## config.mk

```make
export PLATFORM = ihp-sg13g2
export DESIGN_NAME = spi_transaction_fsm
export DESIGN_NICKNAME = d
export VERILOG_FILES = /design/src/rtl/spi_pkg.sv /design/src/rtl/spi_bit_counter.sv /design/src/rtl/spi_transaction_fsm.sv
export SDC_FILE = /design/constraint.sdc
export NUM_CORES = 1
export LEC_CHECK = 0
export ABC_AREA = 1
export BUFFER_PORTS_ARGS = -buffer_cell sg13g2_buf_4
export CORE_AREA = 18 18 81 84
export DETAILED_ROUTE_END_ITERATION = 12
export DIE_AREA = 0 0 99 102
export PLACE_DENSITY = 0.4
export SYNTH_ARGS = -nofsm -noshare
export SYNTH_HDL_FRONTEND = slang
export SYNTH_SLANG_ARGS = --single-unit
```

## constraint.sdc

```tcl
create_clock -name clk -period 1.23 [get_ports clk]
set_clock_uncertainty 0.05 [all_clocks]
set_input_delay 0.246 -clock clk [delete_from_list [all_inputs] [get_ports clk]]
set_output_delay 0.246 -clock clk [all_outputs]
set_load 0.01 [all_outputs]
```

## src/rtl/spi_pkg.sv

```systemverilog
// rtl/spi_pkg.sv - shared types and constants for the SPI transaction controller
//
// Purpose: state encoding, read/write bit polarity and default frame width
// shared by spi_transaction_fsm and spi_bit_counter.
// Ports: none (package).

package spi_pkg;

  // Bits per frame phase (address+R/W byte, data byte).
  localparam int SPI_WIDTH_DEFAULT = 8;

  // Value of the R/W bit (shift register bit 0 after the address byte) for a read.
  localparam logic SPI_RW_READ = 1'b1;

  typedef enum logic [2:0] {
    ST_IDLE        = 3'd0,
    ST_GET_ADDR    = 3'd1,
    ST_DECODE      = 3'd2,
    ST_READ_LOAD   = 3'd3,
    ST_READ_SHIFT  = 3'd4,
    ST_WRITE_GET   = 3'd5,
    ST_WRITE_STORE = 3'd6,
    ST_DONE        = 3'd7
  } spi_state_e;

endpackage

```

## src/rtl/spi_bit_counter.sv

```systemverilog
// rtl/spi_bit_counter.sv - SCLK edge counter for one frame phase
//
// Purpose: counts qualified SCLK edges within a state; cleared whenever the
// controller enters a new state.
// Ports:
//   clk_i   in   FPGA clock, rising edge
//   reset_i in   synchronous active-high reset
//   clr_i   in   clear count to 0 (state entry)
//   en_i    in   count one edge this cycle
//   done_o  out  this enabled edge brings the count to width

module spi_bit_counter
  import spi_pkg::*;
#(
  parameter int width = SPI_WIDTH_DEFAULT,
  parameter int CNTW  = $clog2(width + 1)
) (
  input  logic clk_i,
  input  logic reset_i,
  input  logic clr_i,
  input  logic en_i,
  output logic done_o
);

  logic [CNTW-1:0] cnt_q;
  logic [CNTW-1:0] cnt_d;

  always_comb begin
    cnt_d = cnt_q;
    if (clr_i) begin
      cnt_d = '0;
    end else if (en_i) begin
      cnt_d = cnt_q + CNTW'(1);
    end
  end

  // done looks at the count the edge is about to produce, so the FSM can leave
  // the counting state on the same clock that registers the width-th edge.
  // It deliberately ignores clr_i: clr_i is derived from the FSM's next state,
  // which itself depends on done_o.
  assign done_o = en_i && (cnt_q == CNTW'(width - 1));

  always_ff @(posedge clk_i) begin
    if (reset_i) begin
      cnt_q <= '0;
    end else begin
      cnt_q <= cnt_d;
    end
  end

endmodule

```

## src/rtl/spi_transaction_fsm.sv

```systemverilog
// rtl/spi_transaction_fsm.sv - control FSM sequencing one SPI memory transaction
//
// Purpose: counts conditioned SCLK edges, decodes the R/W bit after the address
// byte, and drives the shift register parallel load, address latch and data
// memory write enables and the MISO buffer enable. All outputs are Moore
// decodes of the registered state.
// Optional feature macro: SPI_FSM_FRAME_ERR_EN adds frameErr, a one-cycle
// pulse when csN rises while a frame is in progress (not IDLE/DONE).
// Ports:
//   clk       in   FPGA clock, rising edge
//   reset     in   synchronous active-high reset
//   csN       in   conditioned chip select, active low
//   sclkRise  in   one-cycle pulse, SCLK rising edge
//   sclkFall  in   one-cycle pulse, SCLK falling edge
//   rwBit     in   shift register bit 0 after address byte (1 = read)
//   srLoad    out  shift register parallel load
//   addrWE    out  address latch write enable
//   dmWE      out  data memory write enable
//   misoBufe  out  MISO output buffer enable
//   frameErr  out  aborted-frame pulse (only with SPI_FSM_FRAME_ERR_EN)

module spi_transaction_fsm
  import spi_pkg::*;
#(
  parameter int width = SPI_WIDTH_DEFAULT,
  parameter int CNTW  = $clog2(width + 1)
) (
  input  logic clk,
  input  logic reset,
  input  logic csN,
  input  logic sclkRise,
  input  logic sclkFall,
  input  logic rwBit,
  output logic srLoad,
  output logic addrWE,
  output logic dmWE,
  output logic misoBufe
`ifdef SPI_FSM_FRAME_ERR_EN
  ,
  output logic frameErr
`endif
);

  spi_state_e state_q;
  spi_state_e state_d;
  logic       cnt_en;
  logic       cnt_clr;
  logic       cnt_done;

  // Every state change restarts the bit count from zero.
  assign cnt_clr = (state_d != state_q);

  spi_bit_counter #(
    .width(width),
    .CNTW (CNTW)
  ) u_bit_counter (
    .clk_i  (clk),
    .reset_i(reset),
    .clr_i  (cnt_clr),
    .en_i   (cnt_en),
    .done_o (cnt_done)
  );

  always_comb begin
    state_d  = state_q;
    cnt_en   = 1'b0;
    srLoad   = 1'b0;
    addrWE   = 1'b0;
    dmWE     = 1'b0;
    misoBufe = 1'b0;

    // Only the edge relevant to the state is counted; a simultaneous opposite
    // edge is dropped. Chip-select release suppresses counting entirely.
    unique case (state_q)
      ST_GET_ADDR,
      ST_WRITE_GET:  cnt_en = sclkRise && !csN;
      ST_READ_SHIFT: cnt_en = sclkFall && !csN;
      default:       cnt_en = 1'b0;
    endcase

    unique case (state_q)
      ST_DECODE:     addrWE   = 1'b1;
      ST_READ_LOAD: begin
        srLoad   = 1'b1;
        misoBufe = 1'b1;
      end
      ST_READ_SHIFT: misoBufe = 1'b1;
      ST_WRITE_STORE: dmWE    = 1'b1;
      default: ;
    endcase

    if (csN) begin
      // Deselect aborts from anywhere; a partial write never reaches WRITE_STORE.
      state_d = ST_IDLE;
    end else begin
      unique case (state_q)
        ST_IDLE:        state_d = ST_GET_ADDR;
        ST_GET_ADDR:    if (cnt_done) state_d = ST_DECODE;
        ST_DECODE:      state_d = (rwBit == SPI_RW_READ) ? ST_READ_LOAD : ST_WRITE_GET;
        ST_READ_LOAD:   state_d = ST_READ_SHIFT;
        ST_READ_SHIFT:  if (cnt_done) state_d = ST_DONE;
        ST_WRITE_GET:   if (cnt_done) state_d = ST_WRITE_STORE;
        ST_WRITE_STORE: state_d = ST_DONE;
        ST_DONE:        state_d = ST_DONE;
        default:        state_d = ST_IDLE;
      endcase
    end
  end

  always_ff @(posedge clk) begin
    if (reset) begin
      state_q <= ST_IDLE;
    end else begin
      state_q <= state_d;
    end
  end

`ifdef SPI_FSM_FRAME_ERR_EN
  logic frame_err_q;
  logic frame_err_d;

  // Registered so it lines up with the cycle the FSM shows IDLE after the abort;
  // the state is IDLE from then on, so the pulse cannot stretch.
  always_comb begin
    frame_err_d = csN && (state_q != ST_IDLE) && (state_q != ST_DONE);
  end

  always_ff @(posedge clk) begin
    if (reset) begin
      frame_err_q <= 1'b0;
    end else begin
      frame_err_q <= frame_err_d;
    end
  end

  assign frameErr = frame_err_q;
`endif

endmodule
```

==> results.md, run 1 <==
* Outcome: finished, final reports clean
* Via count at 499
* Post-synthesis sequential area ratio at 41.3%
* Pwr/cell area at 377 mW/mm²
* Chip Width at 99 µm
* Clock Sinks at 7
* Routed Antenna Nets at 0
* GR Util Metal3 at 3.72%
* Hold depth at 2
* Final setup violation count at 0
* Starting density of the core at 20.7%
* FP Rows at 17
* Max rail drop VDD at 0.00321 V
* Post-route clock period utilization at 98.7%
* # nets final at 112
* Max-fanout violation count at 0
* Worst Tran Pin Value at 179 ps
* Element type at the critical path end: flip-flop
* Synthesized-area fraction occupied by ao, oa, aoi and oai cells at 7.64%
* Leakage at 176 nW
* Combinational share of power at 8.6%
* GPL Wtd Cong at 0.436
* GRT Total Usage at 2.34%
* Routing usage on Metal4 at 0%
* Gr ovfl total at 0
* Metal2 usage at 5.83%
* Max-cap viol count at 0
* Sw frac at 17.0%
* Arr. time, crit path at 1190 ps
* # hold bufs at CTS at 0
* Skew-Pair Late Insertion Delay at 150 ps
* Max Slew Vio Count at 0
* IO Count at 10
* Mux share of post-synthesis cell area at 0%
* R2r setup slk at 20 ps
* Critical path class: reg2reg
* Commonest cells after routing, fill and taps aside: 21 x buf_1, 9 x inv_1, 9 x buf_4
* CP Launch Point: state_q[1]
* Htree depth at 1
* Drt drc at 0
* R2r endpoint: u_bit_counter.cnt_q[3]
* Max Fclk at 824 MHz
* DRT Wirelength at 1.71 mm
* Synth unique cells at 16
* Synthesized area per cell at 12.8 µm²
* ANT cells at 0
* Placed cells at 90
* Clk pin slew, worst setup/hold paths at 50 ps
* Commonest non-fill, non-tap cell in the layout: buf_1
* Yosys warning count at 1
* Largest net degree at the start of global routing at 6
* Clock network fraction of total power at 23.6%
* Tmin final at 1210 ps
* Area Growth Syn to Fin at 46.5%
* Port Buf Inserts at 9
* Via density at 4.75
* Worst setup SP type: flip-flop
* Int Power at 0.380 mW
* Area of the die at 0.0101 mm²
* Final std cells w/o fill at 105
* Num CTS Buffers at 3
* Hold Path Class: in2reg
* DRT iter0 DRCs at 34
* First-pass GRT wire length at 2.47 mm
* RR Startpoint: state_q[1]
* WHS Endpoint: state_q[0]
* Share of cells above drive strength 1 at 26.7%
* CTS Buffer Depth at 2
* Tap Cells at 0
* CTS tree: done
* Vias in the first global route at 460
* Largest family of logic cells by synthesized area: simple AND/OR/NAND/NOR gates
* HP Start: reset
* CTS Root Cell: buf_2
* Yosys reg bits at 7
* Crit Path Max Fanout at 4
* Die Ht at 102 µm
* DRT Pass-1 Iters at 4
* Detailed placer's ending HPWL at 1.28 mm
* Gr busiest metal: Metal2
* CORE AREA at 0.00401 mm²
* Final Hold Viols at 0
* Initial antenna violation count at 0
* Sequential Power Share at 67.9%
* Worst EP required at 1210 ps
* Simple-gate share of the synthesized area at 38.4%
* Cells on worst reg2reg path at 11
* Post-Syn Instances at 65
* Sw power at 0.0780 mW
* RSZ-0062 raised after global routing: yes
* Max-slew headroom at 92.9%
* Xor and xnor area share after synthesis at 5.24%
* Mapped Area at 831 µm²
* Routed WL per cell at 16.3 µm
* Layout Utilization at 30.4%
## worst max-delay path: stages (launching register included)
cell	delay (ps)
dfrbpq_2	220
nor2_2	80
nand2_2	70
nand2_2	40
nand3_1	160
a21oi_2	110
nand2_2	70
nand2_1	40
nand2_1	50
nand2_1	50
nand2_2	80
nor2b_1	60
## worst max-delay path by stage
stage                             end  slack, ps  cells past startpoint
2_1_floorplan  u_bit_counter.cnt_q[0]        140                     10
3_3_place_gp   u_bit_counter.cnt_q[2]        -60                     11
3_5_place_dp   u_bit_counter.cnt_q[3]        -50                     11
4_1_cts        u_bit_counter.cnt_q[3]         20                     11
5_1_grt        u_bit_counter.cnt_q[3]        -70                     11
6_report       u_bit_counter.cnt_q[3]         20                     11
## cell type report
| type | instances | area [µm²] |
|---|---|---|
| Clock buffer | 3 | 27.2 |
| Clock inverter | 1 | 5.44 |
| Fill cell | 295 | 2790 |
| Inverter | 9 | 54.4 |
| Multi-Input combinational cell | 48 | 443 |
| Sequential cell | 7 | 354 |
| Tie cell | 7 | 50.8 |
| Timing Repair Buffer | 30 | 283 |
## per-stage QoR
step / hold WS (ps) / instance area, µm² / power (mW) / setup TNS [ps] / worst slack, ps
CTS: 171 / 1110 / 0.456 / 0 / 23.2
global placement: 296 / 1080 / 0.347 / -217 / -55.8
finish: 178 / 1220 / 0.459 / 0 / 15.9
global route: 162 / 1220 / 0.479 / -235 / -70.0
detailed placement: 291 / 1080 / 0.347 / -171 / -48.4
floorplan: 249 / 875 / 0.330 / 0 / 143
## state kept, by name, summed over array words and instances, names as in the netlist
register and count:
u_bit_counter.cnt_q 4, state_q 3
## power groups by stage
stage	Combinational (mW)	Sequential [mW]	Clock, mW
3_3_place_gp	0.0329	0.314	0
6_report	0.0393	0.311	0.108
3_5_place_dp	0.0328	0.314	0
2_1_floorplan	0.0154	0.315	0
5_1_grt	0.0435	0.311	0.125
4_1_cts	0.0329	0.310	0.113
## cells by family (layout without fill, tap and decap cells)
group | Yosys count | after routing
flops | 7 | 7
other cells | 1 | 7
compound gates | 7 | 7
xor+xnor | 3 | 3
simple gates | 38 | 38
buf+inv | 9 | 43
## routing by layer
metal | vias to the layer above | wire, µm
Metal2 | 215 | 912
Metal4 | 0 | 17
Metal1 | 280 | -
Metal3 | 4 | 778
Metal5 | - | 0
## synth_stat cells
master	n	area, µm²
inv_1	8	43.5
dfrbpq_1	7	343
nand2_1	10	72.6
nand2_2	4	43.5
tiehi	1	7.26
inv_4	1	10.9
xor2_1	1	14.5
nor2_1	9	65.3
a21oi_1	5	45.4
nand2b_1	1	9.07
nor2_2	1	10.9
o21ai_1	2	18.1
nor3_1	6	54.4
xnor2_1	2	29.0
nand3_1	2	18.1
nor2b_1	5	45.4
## repair_timing
item | in CTS | in global routing
resized for setup | 1 | 9
pin swaps | 0 | 4
cloned | 0 | 0
setup buffers | 0 | 11
setup endpoints to repair | 1 | 4
(Power assumes the default switching activity.)
==> run 2, diff against run 1 <==
Clock period 1.23 ns to 1.4 ns, I/O delays scaled along.
==> run 2 against run 1 <==
Effect of this change: cell area decreased by 14%; critical endpoint is now u_bit_counter.cnt_q[1]; routed wire length decreased by 14%; non-clock buffer count decreased by 19; combinational power decreased by 33%; first-iteration DRC count decreased by 82%.
==> results.md, run 2 (synthesis results as in run 1) <==
* Outcome: finished, final reports clean
* Routed WL per cell at 17.1 µm (+4.8%)
* Arr. time, crit path at 1180 ps (about the same)
* Element type at the critical path end: flip-flop
* Layout Utilization at 26.2% (-4.1 points)
* Vias in the first global route at 485 (+5.4%)
* Sw frac at 15.9% (-1.2 points)
* CTS Root Cell: buf_2
* Gr busiest metal: Metal2
* Routing usage on Metal4 at 0% (unchanged)
* Final TNS setup at 0 ps (unchanged)
* CTS Buffer Depth at 2 (unchanged)
* Routed Antenna Nets at 0 (unchanged)
* Final Hold Viols at 0 (unchanged)
* RSZ-0062 raised after global routing: no
* FP Rows at 17 (unchanged)
* Area Growth Syn to Fin at 26.6%
* Starting density of the core at 20.7% (unchanged)
* Cells on worst reg2reg path at 11 (unchanged)
* R2r setup slk at 190 ps (+180 ps)
* Clock network fraction of total power at 23.4% (-0.2 points)
* IO Count at 10 (unchanged)
* Drt drc at 0 (unchanged)
* Layout Cell Area excl Fill at 0.00105 mm² (-14%)
* Port Buf Inserts at 9 (unchanged)
* Hold Path Class: in2reg
* Tmin final at 1210 ps (-7.74 ps)
* Final setup violation count at 0 (unchanged)
* Largest regs: u_bit_counter.cnt_q: 4 flops, state_q: 3 flops
* Crit Path Max Fanout at 5 (+1)
* Pwr/cell area at 371 mW/mm² (-1.5%)
* DRT Wirelength at 1.47 mm (-14%)
* Post-place instance area at 0.00102 mm² (-5.4%)
* Max-fanout violation count at 0 (unchanged)
* DRT Pass-1 Iters at 2 (-2)
* Placed cells at 82 (-8.9%)
* Gr ovfl total at 0 (unchanged)
* Max rail drop VDD at 0.00150 V (-53%)
* Max-slew headroom at 95.0% (+2.1 points)
* Tap Cells at 0 (unchanged)
* CP Launch Point: state_q[1]
* RR Startpoint: state_q[1]
* Largest net degree at the start of global routing at 7 (+1)
* Max-cap viol count at 0 (unchanged)
* Via count at 444 (-11%)
* Via density at 5.16 (+8.6%)
* Commonest cells after routing, fill and taps aside: 10 x nand2_1, 9 x inv_1, 9 x nor2_1, 9 x buf_4
* Max Slew Vio Count at 0 (unchanged)
* Commonest non-fill, non-tap cell in the layout: nand2_1
* Leakage at 184 nW (+4.4%)
* DRT iter0 DRCs at 6 (-82%)
* Sw power at 0.0619 mW (-21%)
* Num CTS Buffers at 3 (unchanged)
* GRT Total Usage at 2.36% (+0.021 points)
* Initial antenna violation count at 0 (unchanged)
* Number of setup buffers added after CTS at 0 (unchanged)
* Metal2 usage at 6.06% (+0.24 points)
* Worst Tran Pin Value at 125 ps (-53.8 ps)
* Critical path class: reg2reg
* # fillers at 307 (+4.1%)
* Chip Width at 99 µm (unchanged)
* # nets final at 93 (-17%)
* Final std cells w/o fill at 86 (-18%)
* Clk pin slew, worst setup/hold paths at 50 ps (about the same)
* ANT cells at 0 (unchanged)
* CTS tree: done
* Worst EP required at 1380 ps (+170 ps)
* Biggest register: u_bit_counter.cnt_q
* Post-route clock period utilization at 86.2% (-13 points)
* Skew-Pair Late Insertion Delay at 150 ps (about the same)
* Area of the die at 0.0101 mm² (unchanged)
* Detailed placer's ending HPWL at 1.20 mm (-6.3%)
* Die Ht at 102 µm (unchanged)
* GPL Wtd Cong at 0.436 (unchanged)
* Combinational share of power at 6.8% (-1.8 points)
* Worst setup SP type: flip-flop
* R2r endpoint: u_bit_counter.cnt_q[1]
* Int Power at 0.328 mW (-14%)
* Sequential Power Share at 69.8% (+1.9 points)
* CORE AREA at 0.00401 mm² (unchanged)
* Worst Setup EP: u_bit_counter.cnt_q[1]
* Clock Sinks at 7 (unchanged)
* Htree depth at 1 (unchanged)
* GR Util Metal3 at 3.60% (-0.11 points)
* Post-CTS Resized at 0 (-1)
* First-pass GRT wire length at 2.55 mm (+3.2%)
* Share of cells above drive strength 1 at 20.9% (-5.7 points)
* Max Fclk at 829 MHz (+0.64%)
* # hold bufs at CTS at 0 (unchanged)
* Max reg flops at 4 (unchanged)
run 2: cell types whose count changed in the layout (fill, tap and decap cells not counted), sizes merged:
cell	delta
buf	-19
run 2: layout make-up:
cell class	instances	area [µm²]	area share (%)
multi-input combinational	48	426	40.5
sequential	7	343	32.6
timing repair buffer	11	145	13.8
inverter	9	54.4	5.17
tie	7	50.8	4.83
clock buffer	3	27.2	2.59
clock inverter	1	5.44	0.517
run 2: metrics by stage:
stage	power, mW	setup WS [ps]	hold slack, ps
after floorplan	0.290	279	276
after global placement	0.303	105	298
after detailed placement	0.303	118	294
after CTS	0.393	187	209
after global routing	0.406	39.2	203
final	0.391	194	212
run 2: power by group through the flow:
stage	registers, mW	logic (mW)	clock network, mW
after global routing	0.273	0.0298	0.103
after detailed placement	0.276	0.0263	0
after floorplan	0.277	0.0136	0
after global placement	0.277	0.0263	0
after CTS	0.273	0.0264	0.0945
final	0.273	0.0264	0.0914
run 2: routing by layer:
layer	vias up	part of all wire [%]	routed length, µm
Metal1	243	-	-
Metal3	5	47	684
Metal5	-	0	0
Metal4	0	1.6	23
Metal2	196	52	759
run 2: worst min path at each step:
stage	startpoint	to	slack, ps	cells after the start
global placement	u_bit_counter.cnt_q[1]	u_bit_counter.cnt_q[1]	300	2
detailed placement	u_bit_counter.cnt_q[1]	u_bit_counter.cnt_q[1]	290	2
floorplan	u_bit_counter.cnt_q[2]	u_bit_counter.cnt_q[2]	280	2
global route	reset	state_q[0]	200	2
finish	reset	state_q[0]	210	2
CTS	reset	state_q[0]	210	2
run 2: critical path: stages, from the launching register on:
cell and delay (ps):
dfrbpq_1 230, inv_4 50, nand2b_1 60, nor2_1 80
nand3_1 130, nand2_1 80, nand2_1 70, nand2_2 50
nand3_1 70, nand2_1 60, nand2_2 70, nor2b_1 70
